### src/rtl/alu_uart_sequencer.sv
// Frame controller between a UART RX/TX pair and an ALU: collects operand A, operand B
// and opcode bytes, drives the ALU buses, and returns the result through the transmitter.
module alu_uart_sequencer #(
  parameter int NB_DATA = 8,
  parameter int NB_OP   = 6
) (
  input  logic               i_clock,
  input  logic               i_reset,
  input  logic [NB_DATA-1:0] i_rx_data,
  input  logic               i_rx_done,
  input  logic               i_tx_done,
  input  logic [NB_DATA-1:0] i_alu_result,
  output logic [NB_DATA-1:0] o_alu_a,
  output logic [NB_DATA-1:0] o_alu_b,
  output logic [NB_OP-1:0]   o_alu_op,
  output logic [NB_DATA-1:0] o_tx_data,
  output logic               o_tx_start,
  output logic               o_busy,
  output logic               o_op_error,
  output logic               o_overrun
);

  typedef enum logic [2:0] {
    ST_WAIT_A,
    ST_WAIT_B,
    ST_WAIT_OP,
    ST_COMPUTE,
    ST_SEND,
    ST_WAIT_TX
  } state_t;

  localparam logic [NB_OP-1:0] OP_ADD = NB_OP'(6'h20);
  localparam logic [NB_OP-1:0] OP_SUB = NB_OP'(6'h22);
  localparam logic [NB_OP-1:0] OP_AND = NB_OP'(6'h24);
  localparam logic [NB_OP-1:0] OP_OR  = NB_OP'(6'h25);
  localparam logic [NB_OP-1:0] OP_XOR = NB_OP'(6'h26);
  localparam logic [NB_OP-1:0] OP_SRA = NB_OP'(6'h03);
  localparam logic [NB_OP-1:0] OP_SRL = NB_OP'(6'h02);
  localparam logic [NB_OP-1:0] OP_NOR = NB_OP'(6'h27);

  state_t             r_state;
  state_t             w_next_state;
  logic [NB_DATA-1:0] r_alu_a;
  logic [NB_DATA-1:0] r_alu_b;
  logic [NB_OP-1:0]   r_alu_op;
  logic [NB_DATA-1:0] r_tx_data;
  logic               r_op_error;
  logic               r_overrun;
  logic               w_op_valid;
  logic               w_busy;
  logic [NB_DATA-1:0] w_rx_upper;

  // Any bit above the opcode field makes the byte invalid, even if the low bits match.
  assign w_rx_upper = i_rx_data >> NB_OP;

  always_comb begin
    // NOTE: every combinational output gets a default first so no path infers a latch.
    w_op_valid = 1'b0;
    if (w_rx_upper == '0) begin
      case (i_rx_data[NB_OP-1:0])
        OP_ADD, OP_SUB, OP_AND, OP_OR,
        OP_XOR, OP_SRA, OP_SRL, OP_NOR: w_op_valid = 1'b1;
        default:                        w_op_valid = 1'b0;
      endcase
    end
  end

  assign w_busy = (r_state == ST_COMPUTE) || (r_state == ST_SEND) || (r_state == ST_WAIT_TX);

  always_ff @(posedge i_clock or posedge i_reset) begin
    if (i_reset) r_state <= ST_WAIT_A;
    else         r_state <= w_next_state;
  end

  always_comb begin
    w_next_state = r_state;
    case (r_state)
      ST_WAIT_A:  if (i_rx_done) w_next_state = ST_WAIT_B;
      ST_WAIT_B:  if (i_rx_done) w_next_state = ST_WAIT_OP;
      ST_WAIT_OP: if (i_rx_done) w_next_state = w_op_valid ? ST_COMPUTE : ST_WAIT_A;
      ST_COMPUTE: w_next_state = ST_SEND;
      ST_SEND:    w_next_state = ST_WAIT_TX;
      ST_WAIT_TX: if (i_tx_done) w_next_state = ST_WAIT_A;
      default:    w_next_state = ST_WAIT_A;
    endcase
  end

  // Operands and opcode are part of the reset domain so a mid-frame reset clears the ALU inputs.
  always_ff @(posedge i_clock or posedge i_reset) begin
    if (i_reset) begin
      r_alu_a    <= '0;
      r_alu_b    <= '0;
      r_alu_op   <= '0;
      r_tx_data  <= '0;
      r_op_error <= 1'b0;
      r_overrun  <= 1'b0;
    end else begin
      // NOTE: sequential state uses non-blocking assignments so all registers update together.
      r_op_error <= 1'b0;
      case (r_state)
        ST_WAIT_A: if (i_rx_done) r_alu_a <= i_rx_data;
        ST_WAIT_B: if (i_rx_done) r_alu_b <= i_rx_data;
        ST_WAIT_OP: begin
          if (i_rx_done) begin
            if (w_op_valid) r_alu_op   <= i_rx_data[NB_OP-1:0];
            else            r_op_error <= 1'b1;
          end
        end
        ST_COMPUTE: r_tx_data <= i_alu_result;
        default: ;
      endcase
      if (i_rx_done && w_busy) r_overrun <= 1'b1;
    end
  end

  assign o_alu_a    = r_alu_a;
  assign o_alu_b    = r_alu_b;
  assign o_alu_op   = r_alu_op;
  assign o_tx_data  = r_tx_data;
  assign o_tx_start = (r_state == ST_SEND);
  assign o_busy     = w_busy;
  assign o_op_error = r_op_error;
  assign o_overrun  = r_overrun;

endmodule
### config.mk
export PLATFORM = ihp-sg13g2
export DESIGN_NAME = alu_uart_sequencer
export DESIGN_NICKNAME = d
export VERILOG_FILES = /design/src/rtl/alu_uart_sequencer.sv
export SDC_FILE = /design/constraint.sdc
export NUM_CORES = 1
export LEC_CHECK = 0
export CELL_PAD_IN_SITES_DETAIL_PLACEMENT = 0
export CELL_PAD_IN_SITES_GLOBAL_PLACEMENT = 1
export CORE_MARGIN = 35
export CORE_UTILIZATION = 52
export CTS_CLUSTER_DIAMETER = 150
export DETAILED_ROUTE_END_ITERATION = 8
export DONT_BUFFER_PORTS = 1
export MAX_ROUTING_LAYER = Metal4
export PLACE_DENSITY = 0.84
export SLEW_MARGIN = 30
export SYNTH_ARGS = -nofsm -noshare
export SYNTH_HDL_FRONTEND = slang
export SYNTH_SLANG_ARGS = --single-unit
### constraint.sdc
create_clock -name i_clock -period 2.5 [get_ports i_clock]
set_clock_uncertainty 0.2 [all_clocks]
set_input_delay 0.5 -clock i_clock [delete_from_list [all_inputs] [get_ports i_clock]]
set_output_delay 0.5 -clock i_clock [all_outputs]
set_load 0.03 [all_outputs]
### ihp-sg13g2_excerpts/config.mk
# From ihp-sg13g2/config.mk (excerpt)
# A value set with ?= is a default, which the design's own settings replace.
export DONT_USE_CELLS += \
sg13g2_lgcp_1 \
sg13g2_sighold \
sg13g2_slgcp_1 \
sg13g2_dfrbp_2
export MIN_ROUTING_LAYER    ?= Metal2
export MAX_ROUTING_LAYER    ?= Metal5
### ihp-sg13g2_excerpts/tech.lef
# From ihp-sg13g2/lef/sg13g2_tech.lef (excerpt)
LAYER Metal2
  TYPE ROUTING ;
  DIRECTION VERTICAL ;
  PITCH 0.48 ;
  WIDTH 0.20 ;
END Metal2
LAYER Metal3
  TYPE ROUTING ;
  DIRECTION HORIZONTAL ;
  PITCH 0.42 ;
  WIDTH 0.20 ;
END Metal3
LAYER Metal4
  TYPE ROUTING ;
  DIRECTION VERTICAL ;
  PITCH 0.48 ;
  WIDTH 0.20 ;
END Metal4
LAYER Metal5
  TYPE ROUTING ;
  DIRECTION HORIZONTAL ;
  PITCH 0.42 ;
  WIDTH 0.20 ;
END Metal5
# From ihp-sg13g2/lef/sg13g2_stdcell.lef (excerpt)
SITE CoreSite
  CLASS CORE ;
  SIZE 0.48 BY 3.78 ;
END CoreSite
### ihp-sg13g2_excerpts/setRC.tcl
# From ihp-sg13g2/setRC.tcl (excerpt)
# Resistance in kohm and capacitance in pF, per um of wire. Final timing uses extracted values instead.
set_layer_rc -layer Metal2 -resistance 2.53519E-03 -capacitance 1.69121E-04
set_layer_rc -layer Metal3 -resistance 1.54329E-03 -capacitance 1.82832E-04
set_layer_rc -layer Metal4 -resistance 6.31424E-04 -capacitance 1.66454E-04
set_layer_rc -layer Metal5 -resistance 6.84051E-04 -capacitance 8.57431E-05
set_wire_rc -signal -resistance 2.07259E-03 -capacitance 1.73072E-04
set_wire_rc -clock -resistance 2.48603E-03 -capacitance 1.44812E-04
### ihp-sg13g2_excerpts/cells.lib
/* An excerpt, not the whole library; the values are those that the flow read. It holds, for a
   selection of cell families, the type with the most instances after synthesis of the first run. It
   also covers part of the worst setup path after layout of the first run. Delay tables are given
   for some arcs of that path, cut to the rows and columns near its slews and loads. Of an arc's
   conditions, only those that set its delay on the path are kept. Other cells, attributes and
   tables are omitted. */
/* ihp-sg13g2/lib/sg13g2_stdcell_typ_1p20V_25C.lib */
library (sg13g2_stdcell_typ_1p20V_25C) {
  delay_model : table_lookup;
  capacitive_load_unit (1,pf);
  leakage_power_unit : "1pW";
  time_unit : "1ns";
  voltage_unit : "1V";
  input_threshold_pct_fall : 50;
  input_threshold_pct_rise : 50;
  nom_temperature : 25;
  nom_voltage : 1.2;
  output_threshold_pct_fall : 50;
  output_threshold_pct_rise : 50;
  slew_lower_threshold_pct_fall : 20;
  slew_lower_threshold_pct_rise : 20;
  slew_upper_threshold_pct_fall : 80;
  slew_upper_threshold_pct_rise : 80;
  operating_conditions (sg13g2_stdcell_typ_1p20V_25C) {
    process : 1;
    temperature : 25;
    voltage : 1.2;
  }
  lu_table_template (TIMING_DELAY_7x7ds1) {
    variable_1 : input_net_transition;
    variable_2 : total_output_net_capacitance;
  }
  cell (sg13g2_a221oi_1) {
    area : 14.5152;
    pin (Y) {
      direction : "output";
      function : "!((A1*A2)+(B1*B2)+C1)";
      max_capacitance : 0.3;
      timing () {
        related_pin : "C1";
        timing_sense : negative_unate;
        timing_type : combinational;
        when : "(!A1 * !A2 * B1 * !B2)";
        cell_rise (TIMING_DELAY_7x7ds1) {
          index_1 ("0.0186, 0.0966");
          index_2 ("0.001, 0.0234");
          values ( \
            "0.0608354, 0.227885", \
            "0.0892334, 0.26018" \
          );
        }
      }
    }
    pin (A1) {
      direction : "input";
      capacitance : 0.00296655;
    }
    pin (A2) {
      direction : "input";
      capacitance : 0.00300247;
    }
    pin (B1) {
      direction : "input";
      capacitance : 0.00292453;
    }
    pin (B2) {
      direction : "input";
      capacitance : 0.00302059;
    }
    pin (C1) {
      direction : "input";
      capacitance : 0.0028559;
    }
  }
  cell (sg13g2_and2_1) {
    area : 9.072;
    cell_leakage_power : 137.61;
    pin (X) {
      direction : "output";
      function : "(A*B)";
      max_capacitance : 0.3;
    }
    pin (A) {
      direction : "input";
      capacitance : 0.00254256;
    }
    pin (B) {
      direction : "input";
      capacitance : 0.00253612;
    }
  }
  cell (sg13g2_dfrbpq_1) {
    area : 48.9888;
    cell_leakage_power : 510.516;
    pin (Q) {
      direction : "output";
      function : "IQ";
      max_capacitance : 0.3;
    }
    pin (CLK) {
      direction : "input";
      capacitance : 0.00276968;
    }
    pin (D) {
      direction : "input";
      capacitance : 0.00141962;
    }
    pin (RESET_B) {
      direction : "input";
      capacitance : 0.00508666;
    }
    ff (IQ,IQN) {
      clear : "RESET_B'";
      clocked_on : "CLK";
      next_state : "D";
    }
  }
  cell (sg13g2_mux2_1) {
    area : 18.144;
    cell_leakage_power : 246.339;
    pin (X) {
      direction : "output";
      function : "(!S*A0)+(S*A1)";
      max_capacitance : 0.3;
      timing () {
        related_pin : "S";
        timing_sense : negative_unate;
        timing_type : combinational;
        when : "(A0 * !A1)";
        cell_rise (TIMING_DELAY_7x7ds1) {
          index_1 ("0.3294, 0.6408");
          index_2 ("0.001, 0.0234, 0.039");
          values ( \
            "0.198968, 0.268352, 0.312032", \
            "0.239616, 0.309238, 0.352924" \
          );
        }
      }
    }
    pin (A0) {
      direction : "input";
      capacitance : 0.00278055;
    }
    pin (A1) {
      direction : "input";
      capacitance : 0.00288461;
    }
    pin (S) {
      direction : "input";
      capacitance : 0.00505031;
    }
  }
  cell (sg13g2_nand2_1) {
    area : 7.2576;
    cell_leakage_power : 81.2456;
    pin (Y) {
      direction : "output";
      function : "!(A*B)";
      max_capacitance : 0.3;
    }
    pin (A) {
      direction : "input";
      capacitance : 0.00288593;
    }
    pin (B) {
      direction : "input";
      capacitance : 0.00297812;
    }
  }
  cell (sg13g2_nand4_1) {
    area : 10.8864;
    pin (Y) {
      direction : "output";
      function : "!(A*B*C*D)";
      max_capacitance : 0.3;
      timing () {
        related_pin : "D";
        timing_sense : negative_unate;
        timing_type : combinational;
        cell_fall (TIMING_DELAY_7x7ds1) {
          index_1 ("0.0966, 0.174, 0.3294, 0.6408");
          index_2 ("0.0234, 0.039, 0.0648");
          values ( \
            "0.289985, 0.412895, 0.615797", \
            "0.313436, 0.436884, 0.639755", \
            "0.354015, 0.480567, 0.684932", \
            "0.422377, 0.557601, 0.77073" \
          );
        }
      }
    }
    pin (A) {
      direction : "input";
      capacitance : 0.00287103;
    }
    pin (B) {
      direction : "input";
      capacitance : 0.00301034;
    }
    pin (C) {
      direction : "input";
      capacitance : 0.00302907;
    }
    pin (D) {
      direction : "input";
      capacitance : 0.00299934;
    }
  }
  cell (sg13g2_nor2b_1) {
    area : 9.072;
    cell_leakage_power : 130.258;
    pin (Y) {
      direction : "output";
      function : "!(A+!B_N)";
      max_capacitance : 0.3;
    }
    pin (A) {
      direction : "input";
      capacitance : 0.00292348;
    }
    pin (B_N) {
      direction : "input";
      capacitance : 0.00226593;
    }
  }
  cell (sg13g2_or4_1) {
    area : 14.5152;
    pin (X) {
      direction : "output";
      function : "(A+B+C+D)";
      max_capacitance : 0.3;
      timing () {
        related_pin : "A";
        timing_sense : positive_unate;
        timing_type : combinational;
        cell_fall (TIMING_DELAY_7x7ds1) {
          index_1 ("0.0186, 0.0966, 0.174");
          index_2 ("0.001, 0.0234");
          values ( \
            "0.186325, 0.273292", \
            "0.21251, 0.299456", \
            "0.231399, 0.318971" \
          );
        }
      }
    }
    pin (A) {
      direction : "input";
      capacitance : 0.00258785;
    }
    pin (B) {
      direction : "input";
      capacitance : 0.00249715;
    }
    pin (C) {
      direction : "input";
      capacitance : 0.00246439;
    }
    pin (D) {
      direction : "input";
      capacitance : 0.00238229;
    }
  }
}
# --- The excerpt's cells in the synthesized netlist of the first run ---
synth_cells_by_type:
  columns: ["cell", "n", "total_area_um2"]
  rows:
  - ["dfrbpq_1", 35, 1714.6]
  - ["mux2_1", 26, 471.7]
  - ["nor2b_1", 5, 45.4]
  - ["and2_1", 4, 36.3]
  - ["nand2_1", 4, 29.0]
  - ["a221oi_1", 2, 29.0]
  - ["or4_1", 1, 14.5]
  - ["nand4_1", 1, 10.9]
  - ["types not in the excerpt (10)", 20, 199.6]
  - ["all cells", 98, 2551.0]

# --- Cell delays on the worst setup path of the routed design of the first run ---
# Loads are pin plus wire capacitance. Wire resistance can move a delay away from a plain table lookup.
layout_launch:
  kind: "in2reg"
  input_arrival_ns: 0.5000
layout_arcs:
  columns: ["cell", "pins", "edges", "input_wire_delay_ns", "input_transition_ns", "output_load_pF", "arc_delay_ns"]
  rows:
  - ["or4_1", "A to X", "fall to fall", 0.0002, 0.0004, 0.0064, 0.2011]
  - ["a221oi_1", "C1 to Y", "fall to rise", 0.0001, 0.0511, 0.0165, 0.1895]
  - ["nand4_1", "D to Y", "rise to fall", 0.0002, 0.2630, 0.0317, 0.4026]
  - ["mux2_1", "S to X", "fall to rise", 0.0008, 0.3734, 0.0030, 0.2109]
layout_capture:
  arrival_ns: 1.5053
  required_time_ns: 2.4014
  slack_ns: 0.8961

==> results.md, run 1 <==
- The first global-routing pass estimated 7.372 mm of wire.
- Data on the critical path is required at its endpoint by roughly 2400 ps.
- The critical path is of the input pin to register type.
- The yosys synthesis warning count is 1.
- The worst slew slack as a fraction of its limit is 0.8511.
- The final number of max-transition violations is 0.
- The I/O pin count is 54.
- After layout, the minimum clock period comes to roughly 1600 ps.
- The register area share after synthesis is 0.6721.
- In this run, post-CTS hold repair placed 0 buffers.
- The summed instance area of the synthesized netlist is around 2600 µm².
- After filler insertion, the fill cell instance count of the layout stands at around 210.
- The die is about 140 µm wide.
- Synthesis instantiated 18 different standard cells from the library.
- The pin count of the biggest net entering global routing is 9.
- Dividing the detail-routed wire length by the instance count gives around 45 µm.
- TritonCTS built the clock tree.
- In this run the power density over the cells is just over 700 nW/µm².
- The number of antenna violations at the first check in global routing is 0.
- Clock tree synthesis selected as its root buffer the cell buf_4.
- The combined global-route utilization of all metal layers is 0.05175.
- The register bit total from synthesis is 35.
- The hold violation count in the final report is 0.
- The worst-case vdd ir drop is 3.290 mV.
- The number of max-fanout violations in the final report is 0.
- Of the available clock period, the critical path in the final layout requires 0.6416.
- The number of endpoints failing setup at the final stage is 0.
- The flow inserted 0 tap cells.
- In this run the worst path has a maximum fanout of 6.
- The starting density of the core is 0.5704.
- Timing analysis after detailed placement gives a worst setup slack of 636.2 ps.
- At the end of the flow, the number of nets in the layout was 133.
- Across the run, the number of max-cap violations was 0.
- The die area is ~20000 µm².
- Once the clock tree was built, the setup fixing pass inserted 0 buffers.
- Summed over all nets, the half-perimeter wirelength after detailed placement is roughly 4.3 mm.
- The layout overhead on the synthesized area is 7.113%.
- In the final routing, the length of wire on Metal2 measures about 2.9 mm.
- The final antenna diode count is 0.
- The leakage power is approximately 130 nW.
- Using the TritonRoute via totals, the vias-per-cell ratio works out to about 6.6.
- The placeable core region is between 4000 and 5000 µm².
- The total vias in the final route is approximately 770.
- Wire segments on Metal3 add up to between 2 and 2.5 mm in the final route.
- The kind of start point of the critical path is an input pin.
- The total grt overflow is 0.
- The congestion estimate from routability-driven global placement came to around 0.65.
- The final worst setup slack is 896.1 ps.
- The tree built by TritonCTS fans out to 35 sinks.
- Before antenna repair, the detailed router went through 3 iterations.
- The via count of the first global-routing pass is about 850.
- In this run the core area contains 17 standard-cell rows.
- The slew at the pin closest to its max-slew limit is around 370 ps.
- For this block, the routed nets add up to between 5 and 6 mm of wire.
- The vertical extent of the die is approximately 140 µm.
- In the synthesized netlist, the number of instances is 98.
- The worst setup path is captured at a register.
- The later pin in the worst-skew pair is clocked with a latency of 220 ps.
- The count of buffers added on input and output ports is 0.
- The DRC violation count after routing is 0.
- TritonCTS created 9 clock buffers.
- The Metal4 wirelength from detailed routing is around 20 µm.
- In this run the remaining antenna-violating nets after routing total 0.
- The quantity of gates resized following cts is 0.
- CTS built an H-tree with a depth of 3.
- The register clock-pin slew on the reported worst setup and hold paths is around 40 ps.
- Based on the critical path, the design can be clocked at up to slightly above 600 MHz.
- The run finished with clean final reports.
- Setup repair after global routing left no endpoint under its margin.
- STA puts the critical path data arrival time at about 1500 ps.
- The detailed router finished its first iteration with 32 violations.
- In the final layout, the share of cells above drive strength 1 is 0.1034.
- The final total negative setup slack is 0 ps.
- After synthesis, the mean cell area works out to 26.03 µm².
- The maximum number of buffers from clock root to sink is 2.
- The class of the tightest hold or removal check is register to register.
- The number of nets in the synthesized netlist is about 120.
[worst max-delay path, cell delays in order]
cell and delay (ps):
or4_1 200, a221oi_1 190, nand4_1 400, mux2_1 210
[synth_stat cells]
cell      instances  area (µm²)
mux2_2            2       39.92
a221oi_1          2       29.03
buf_4             1       14.52
nand4_1           1       10.89
a21o_1            1       12.70
xnor2_1           1       14.52
or4_1             1       14.52
inv_1             2       10.89
mux2_1           26       471.7
nand2_1           4       29.03
and2_1            4       36.29
o21ai_1           3       27.22
nor2b_1           5       45.36
buf_1             2       14.52
nand2b_1          2       18.14
nand3_1           2       18.14
dfrbpq_1         35        1715
nor2_1            4       29.03
[power breakdown]
group          internal (mW)  switching (mW)
Combinational          0.179           0.105
Clock                  0.138           0.123
Sequential              1.07           0.319
[state kept, by name, summed over array words and instances, names as in the netlist]
register	cells
o_alu_op	6
o_overrun	1
o_alu_b	8
o_op_error	1
r_state	3
o_tx_data	8
o_alu_a	8
[cell families after synthesis]
logic type | Yosys count | share of synthesized area
AO/OA/AOI/OAI | 6 | 0.02703
XOR/XNOR | 1 | 0.005690
buffers and inverters | 5 | 0.01565
flip-flops | 35 | 0.6721
multiplexers | 28 | 0.2006
AND/OR/NAND/NOR | 23 | 0.07895
[layout by cell type, fill, tap and decap left out, drive strengths merged]
cell / count
nor2: 4
o21ai: 3
nand2: 4
dfrbpq: 35
buf: 16
nand3: 2
and2: 4
a221oi: 2
inv: 7
nor2b: 5
or4: 1
xnor2: 1
mux2: 28
nand2b: 2
a21o: 1
nand4: 1
[per-stage QoR]
stage / hold slack (ps) / utilization / cells / cell area [µm²] / power, mW
after floorplan: 79.88 / - / 98 / 2551 / 1.590
after global placement: 107.8 / 0.5757 / 102 / 2575 / 1.695
after detailed placement: 114.5 / 0.5757 / 102 / 2575 / 1.708
after CTS: 126.8 / 0.6110 / 116 / 2732 / 1.971
after global routing: 136.3 / 0.6110 / 116 / 2732 / 2.028
final: 118.6 / 0.6110 / 116 / 2732 / 1.938
[path summary, 6_finish.rpt]
check	startpoint	to	slack (ps)	cells after the start
setup / recovery	i_rx_data[3]	o_alu_op[0]$_DFFE_PP0P_	900	4
hold / removal	r_state[2]$_DFFE_PP0P_	r_state[1]$_DFFE_PP0P_	120	1
setup reg to reg	r_state[0]$_DFFE_PP0P_	o_alu_op[0]$_DFFE_PP0P_	1220	3
hold reg to reg	r_state[2]$_DFFE_PP0P_	r_state[1]$_DFFE_PP0P_	120	1
max in group asynchronous	i_reset	o_alu_b[1]$_DFFE_PP0P_	1210	4
min in group asynchronous	i_reset	o_tx_data[0]$_DFFE_PP0P_	290	1
[per-layer routing]
| layer | track usage | share of wire | vias to the layer above |
|---|---|---|---|
| Metal5 | - | 0 | - |
| Metal4 | 0 | 0.0039 | 0 |
| Metal3 | 0.06165 | 0.44 | 6 |
| Metal1 | - | - | 405 |
| Metal2 | 0.09101 | 0.56 | 358 |
[area by class of cell]
class	instances	area, µm²	share of cell area
clock buffer	9	130.6	0.04781
clock inverter	5	27.22	0.009960
inverter	2	10.89	0.003984
sequential	35	1715	0.6275
multi-input combinational	58	796.5	0.2915
timing repair buffer	7	52.62	0.01926
Power figures use the tool's default switching activity.
==> run 2, diff against run 1 <==
--- a/config.mk
+++ b/config.mk
@@ -8,12 +8,12 @@
 export CELL_PAD_IN_SITES_DETAIL_PLACEMENT = 0
 export CELL_PAD_IN_SITES_GLOBAL_PLACEMENT = 1
 export CORE_MARGIN = 35
-export CORE_UTILIZATION = 52
+export CORE_UTILIZATION = 49
 export CTS_CLUSTER_DIAMETER = 150
 export DETAILED_ROUTE_END_ITERATION = 8
 export DONT_BUFFER_PORTS = 1
 export MAX_ROUTING_LAYER = Metal4
-export PLACE_DENSITY = 0.84
+export PLACE_DENSITY = 0.8
 export SLEW_MARGIN = 30
 export SYNTH_ARGS = -nofsm -noshare
 export SYNTH_HDL_FRONTEND = slang
==> constraint.sdc (replaced) <==
create_clock -name i_clock -period 1.6 [get_ports i_clock]
set_clock_uncertainty 0.2 [all_clocks]
set_input_delay 0.32 -clock i_clock [delete_from_list [all_inputs] [get_ports i_clock]]
set_output_delay 0.32 -clock i_clock [all_outputs]
set_load 0.03 [all_outputs]
==> results.md, run 2 (synthesis gave the netlist of run 1 again) <==
- The register clock-pin slew on the reported worst setup and hold paths is 40 ps.
- The area growth from synthesis to layout is 8.535%.
- In this design, the largest share of critical-path delay is due to simple AND/OR/NAND/NOR gates.
- Pin placement for this block handled 54 I/O pins.
- The half-perimeter wire length after detailed placement is 4.282 mm.
- The clock net in this run drives a total of 35 sinks.
- The biggest fanout along the worst timing path is 7.
- The worst slew slack as a fraction of its limit is 0.8861.
- Dividing total power by cell area gives a power density of 1095 nW/µm².
- In the layout the commonest cells are 35 x dfrbpq_1, 26 x mux2_1, 10 x buf_1, 9 x buf_4, 7 x inv_1.
- The area of the multi-input gates is between 700 and 800 µm².
- The most frequent cell on the critical path is nand2_1.
- In this run the most critical hold path is launched from i_rx_done.
- The maximum number of buffers from clock root to sink is 2.
- The number of H-tree branching levels is 3.
- The tightest hold margin is 11.97 ps.
- The class of the most critical setup path is register to primary output.
- The number of nets with antenna violations after routing is 0.
- At the pin with the least slew margin, the transition time is between 200 and 300 ps.
- Traced cell by cell, the critical path runs through nor2b_1 > nand2_1 > nand2_1.
- The logic depth of the worst setup path including buffers is 3.
- The sum of routed wire length over all layers is a little over 5 mm.
- Of the cells placed in the final design, the portion with a size suffix greater than 1 is 0.09167.
- The CTS tree is built.
- The capturing point of the worst reg2reg path is o_alu_b[3]$_DFFE_PP0P_.
- Dividing the final minimum period by the clock period gives 0.8902.
- The tool flagged a number of max-cap violations equal to 0.
- The path class of the tightest hold or removal check is input pin to register.
- After clock tree synthesis, the setup repair step added 0 buffers.
- The average wire per cell in the routed design is about 43 µm.
- The pin count of the biggest net entering global routing is 9.
- The number of max-fanout violations in the final report is 0.
- After routing, the total negative slack on setup checks comes to 0 ps.
- The tap cell count is 0.
- The endpoint class of the critical path is a primary output.
- The library cell used most frequently in the layout, excluding fill and tap cells, is dfrbpq_1.
- The detailed-routing iteration count for the pre-antenna-repair pass is 2.
- The later-pin clock latency in the skew report is ~220 ps.
- For this run, the total global-route usage over all layers was measured as 0.05041.
- At the end of routability-driven placement, the weighted congestion stood at 0.6594.
- After global routing the overflow that remains totals 0.
- The die is roughly 140 µm wide.
- The via count of the first global-routing pass came to between 800 and 900.
- The reg-to-reg startpoint is r_state[0]$_DFFE_PP0P_.
- The cell type of the slowest stage on the worst timing path is dfrbpq_1.
- The flow ran to the end, and the final reports show no timing, DRC or antenna violations.
- The minimum setup slack among reg-to-reg paths is between 300 and 400 ps.
- The highest attainable clock frequency is 702.1 MHz.
- The largest incremental delay on the critical path is ~250 ps.
- Setup repair after global routing left no endpoint under its margin.
- The number of cells on the worst reg-to-reg path is 3.
- For this block, the via count after detailed routing is roughly 770.
- The die covers 20210 µm².
- The repair_antennas step left the layout with diodes totalling 0.
- The hold violation count in the final report is 0.
- The placeable core region is just under 5000 µm².
- The final number of max-transition violations is 0.
- The tree is rooted in a buf_4.
- The sequential standard cell area is 1715 µm².
- The kind of start point of the critical path is a register.
- The path with the worst hold slack has its endpoint at r_state[0]$_DFFE_PP0P_.
- After detailed routing, the number of vias per cell comes to between 6 and 7.
- The worst hold path cell count is 2.
- The analysis attributes to cell leakage a power of approximately 150 nW.
- The number of core rows is 18.
- The starting density of the core is 0.5207.
- The vertical extent of the die is approximately 140 µm.
- The data required time at the worst endpoint is about 1100 ps.
- Together, buffers and inverters on the worst path number 0.
- Setup violations remaining at the end of the flow were counted as 0.
- The global-route wire length before repair is between 7 and 8 mm.
- The number of design-rule violations left by the first detailed-router iteration is between 40 and 50.
- The layout has around 250 filler cells.
- Across the VDD grid, the largest voltage drop is between 5 and 6 mV.
- The number of antenna violations at the first check in global routing is 0.
- For the worst setup path, the data arrival time is about 900 ps.
- The total of buffers placed on input and output ports is 0.
- For this run, design rule violations remaining after detail routing come to 0.
- The final critical path time including I/O delays and setup is between 1000 and 1500 ps.
- The final layout contains 137 nets.
- Buffers inserted during clock tree synthesis total 9.
## run 2: worst max-delay path by stage
stage	startpoint	end	slack, ps
floorplan	i_rx_data[3]	o_alu_op[0]$_DFFE_PP0P_	230
global placement	i_rx_data[3]	o_alu_op[1]$_DFFE_PP0P_	180
detailed placement	i_rx_data[3]	o_alu_op[2]$_DFFE_PP0P_	150
CTS	r_state[0]$_DFFE_PP0P_	o_busy	150
global route	r_state[0]$_DFFE_PP0P_	o_busy	90
finish	r_state[0]$_DFFE_PP0P_	o_busy	180
## run 2: area by class of cell
cell class | instances | area share
Clock buffer | 9 | 0.04718
Clock inverter | 5 | 0.009830
Inverter | 2 | 0.003932
Multi-Input combinational cell | 58 | 0.2877
Sequential cell | 35 | 0.6193
Timing Repair Buffer | 11 | 0.03211
## run 2: through the flow
| stage | utilization | instance area, µm² | power (mW) | worst slack, ps | std cells |
|---|---|---|---|---|---|
| 2_1_floorplan | - | 2551 | 2.485 | 227.6 | 98 |
| 3_3_place_gp | 0.5296 | 2595 | 2.648 | 181.4 | 105 |
| 3_5_place_dp | 0.5296 | 2595 | 2.666 | 147.5 | 105 |
| 4_1_cts | 0.5652 | 2769 | 3.082 | 154.7 | 120 |
| 5_1_grt | 0.5652 | 2769 | 3.177 | 93.63 | 120 |
| 6_report | 0.5652 | 2769 | 3.033 | 175.7 | 120 |
## run 2: where the power goes
part	switching [mW]	internal (mW)
clock network	0.194	0.215
registers	0.501	1.68
logic	0.164	0.281
## run 2: repair_timing
item / CTS / global route
hold buffers: 1 / 0
gates resized for setup: 0 / 0
endpoints found under the hold margin: 1 / 0
## run 2: per-layer routing
metal | routed length, µm | GRT usage
Metal5 | 0 | -
Metal4 | 2 | 0
Metal3 | 2124 | 0.05329
Metal2 | 3059 | 0.09717
## run 2: worst register-to-register path: stages (launching register included)
cell and delay, ps:
dfrbpq_1 250, nor2b_1 170, and2_1 280, mux2_2 240
==> run 3, diff against run 2 <==
--- a/config.mk
+++ b/config.mk
@@ -12,9 +12,9 @@
 export CTS_CLUSTER_DIAMETER = 150
 export DETAILED_ROUTE_END_ITERATION = 8
 export DONT_BUFFER_PORTS = 1
+export HOLD_SLACK_MARGIN = 0.03
 export MAX_ROUTING_LAYER = Metal4
 export PLACE_DENSITY = 0.8
-export SLEW_MARGIN = 30
 export SYNTH_ARGS = -nofsm -noshare
 export SYNTH_HDL_FRONTEND = slang
 export SYNTH_SLANG_ARGS = --single-unit
==> results.md, run 3 (synthesis gave the netlist of run 1 again) <==
- The worst hold path belongs to the class input pin to register.
- The kind of start point of the critical path is an input pin.
- Counting cells, the worst reg-to-reg path comes to 3.
- The power spent charging and discharging nets is 0.8718 mW.
- The number of design-rule violations left by the first detailed-router iteration is 48.
- TritonCTS built the clock tree.
- The final number of max-transition violations came to 0.
- The cell count after placement is 105.
- The detailed-routing iteration count for the pre-antenna-repair pass is 4.
- The worst register-to-register path begins at r_state[0]$_DFFE_PP0P_.
- The portion of total power attributed to the clock network is 0.135.
- The arrival time reported for the critical path endpoint is around 1400 ps.
- The via count of the first global-routing pass is around 950.
- The share of total power in sequential cells is 0.710.
- The number of antenna violations at the first check in global routing is 0.
- Prior to clock tree synthesis, the placed netlist has a worst setup slack of approximately 150 ps.
- The net count reported at finish is approximately 160.
- Leaving out fill and tap cells, the most frequent cell in the layout is dfrbpq_1.
- The final total negative setup slack is 0 ps.
- The combined global-route utilization of all metal layers is 0.05282.
- Input and output buffers added on the ports amount to 0.
- The I/O pin count is 54.
- Of the cells placed in the final design, the portion with a size suffix greater than 1 is 0.07801.
- After floorplanning, the core was divided into 18 placement rows.
- For this configuration, the core starts out at a cell density of 0.5207.
- Counting the fill cells in the layout gives about 220.
- The number of nets with antenna violations after routing is 0.
- The slew at the pin closest to its max-slew limit is between 200 and 300 ps.
- In the layout the commonest cells are 35 x dfrbpq_1, 26 x mux2_1, 22 x dlygate4sd3_1, 10 x buf_1, 9 x buf_4.
- The Metal3 routed wirelength is between 2 and 2.5 mm.
- The tool flagged a number of max-cap violations equal to 0.
- The finished layout holds about 140 standard cells, fillers aside.
- The die extent in x is ~140 µm.
- The pin count of the biggest net entering global routing is 9.
- The vertical extent of the die is ~140 µm.
- The H-tree was split into 3 levels.
- The half-perimeter wire length after detailed placement is approximately 4.3 mm.
- The layer flagged by global routing as most heavily used is Metal2.
- Setup repair after global routing left no endpoint under its margin.
- Using the TritonRoute via totals, the vias-per-cell ratio works out to between 6 and 7.
- The final critical path time including I/O delays and setup is 1474 ps.
- The first global-routing pass estimated 7.725 mm of wire.
- The final cycle utilization of the critical path is 0.9210.
- The tree is rooted in a buf_4.
- Across all layers, the routed design uses between 800 and 900 vias.
- The biggest fanout along the worst timing path is 6.
- The data required time at the worst endpoint is roughly 1500 ps.
- Measured against its own limit, the worst slew margin works out to 0.8862.
- The final worst setup slack is about 130 ps.
- Setup violations remaining at the end of the flow were counted as 0.
- The ratio of total power to cell area is between 900 and 1000 nW/µm².
- The die area is ~20000 µm².
- The Metal2 usage is 0.1030.
- The number of max-fanout violations in the final report came to 0.
- After detailed routing, the average wire length per cell comes to between 30 and 40 µm.
- Routability-driven placement finished with a final weighted congestion of 0.6594.
- The final antenna diode count is 0.
- The final layout contains routed wiring with a total length of around 5.5 mm.
- The Metal3 usage in global routing is 0.05488.
- The quantity of gates resized following cts is 0.
- The share of total power dissipated in combinational logic is 0.156.
- Of the total power, the share spent switching nets is 0.2837.
- The capturing point of the worst reg2reg path is o_alu_b[3]$_DFFE_PP0P_.
- The timing startpoint of the critical path is i_rx_data[5].
- The layout overhead on the synthesized area is 21.98%.
- The CTS sink count is 35.
- The termination of the worst setup path is o_alu_op[1]$_DFFE_PP0P_.
- Across all register-to-register paths, the minimum setup slack is about 350 ps.
- The flow ran to the end, and the final reports show no timing, DRC or antenna violations.
- After clock tree synthesis, the clock-pin slew on the worst setup and hold paths is ~40 ps.
- The longest clock path from root to sink contains 2 buffers.
- The global routing Metal4 resource utilization is 0.
- The DRC violation count after routing is 0.
- In the detailed route, the total length drawn on Metal4 is around 2 µm.
- Summing all placed instances gives a cell area of between 2000 and 3000 µm².
- Summed over all layers, the global routing overflow is 0.
- The worst setup path is captured at a register.
- After clock tree synthesis, the setup repair step added 0 buffers.
- The later-pin clock latency in the skew report is 220 ps.
- The highest attainable clock frequency is between 600 and 700 MHz.
- The cell area after layout is approximately 3100 µm².
- The hold violation count in the final report is 0.
- The core utilization of the finished layout is 0.6352.
- The leakage power is about 140 nW.
- After detailed routing, the wire length on Metal2 is roughly 3.3 mm.
- In this run, CTS created clock tree buffers numbering 9.
- The cell-internal power is roughly 2.2 mW.
- The worst-case vdd ir drop is 5.163 mV.
- The worst setup path is of the input pin to register kind.
- The placeable core region is ~4900 µm².
- During tapcell insertion the tool placed 0 well taps.
-- run 3: changes by cell type in the layout (fill, tap and decap cells not counted), sizes merged --
cell         delta
dlygate4sd3    +21
-- run 3: metrics by stage --
step	power [mW]	hold slack, ps
after floorplan	2.485	79.88
after global placement	2.648	99.91
after detailed placement	2.666	106.0
after CTS	3.105	30.03
after global routing	3.216	30.43
final	3.073	45.62
-- run 3: power groups by stage --
stage | Sequential [mW] | Clock, mW | Combinational [mW]
after floorplan | 2.09 | 0 | 0.390
after global placement | 2.21 | 0 | 0.434
after detailed placement | 2.22 | 0 | 0.446
after CTS | 2.21 | 0.422 | 0.475
after global routing | 2.23 | 0.461 | 0.526
final | 2.18 | 0.414 | 0.479
-- run 3: worst min-delay path by stage --
| stage | endpoint | from | depth (start not counted) |
|---|---|---|---|
| after floorplan | r_state[1]$_DFFE_PP0P_ | r_state[2]$_DFFE_PP0P_ | 1 |
| after global placement | r_state[1]$_DFFE_PP0P_ | r_state[2]$_DFFE_PP0P_ | 1 |
| after detailed placement | r_state[1]$_DFFE_PP0P_ | r_state[2]$_DFFE_PP0P_ | 1 |
| after CTS | o_tx_data[0]$_DFFE_PP0P_ | i_alu_result[0] | 1 |
| after global routing | o_alu_b[3]$_DFFE_PP0P_ | i_rx_data[3] | 1 |
| final | r_state[1]$_DFFE_PP0P_ | i_rx_done | 3 |
-- run 3: critical path, stage by stage --
cell	delay, ps
dlygate4sd3_1	370
inv_1	50
a221oi_1	170
nand4_1	150
buf_1	160
mux2_1	160
-- run 3: routing by layer --
metal	share of wire	vias up
Metal5	0	-
Metal4	0.00036	0
Metal3	0.41	2
Metal2	0.59	401
Metal1	-	459
-- run 3: final cells by class --
cell class              instances  area, µm²  share of cell area
clock buffers                   9      130.6             0.04198
clock inverters                 5      27.22            0.008746
inverters                       2      10.89            0.003499
multi-input cells              58      796.5              0.2560
flip-flops and latches         35       1715              0.5510
repair buffers                 32      431.8              0.1388
-- run 3: repair_timing --
item,CTS,global route
hold endpoints to repair,21,8
setup endpoints to repair,0,0
hold buffers,15,7
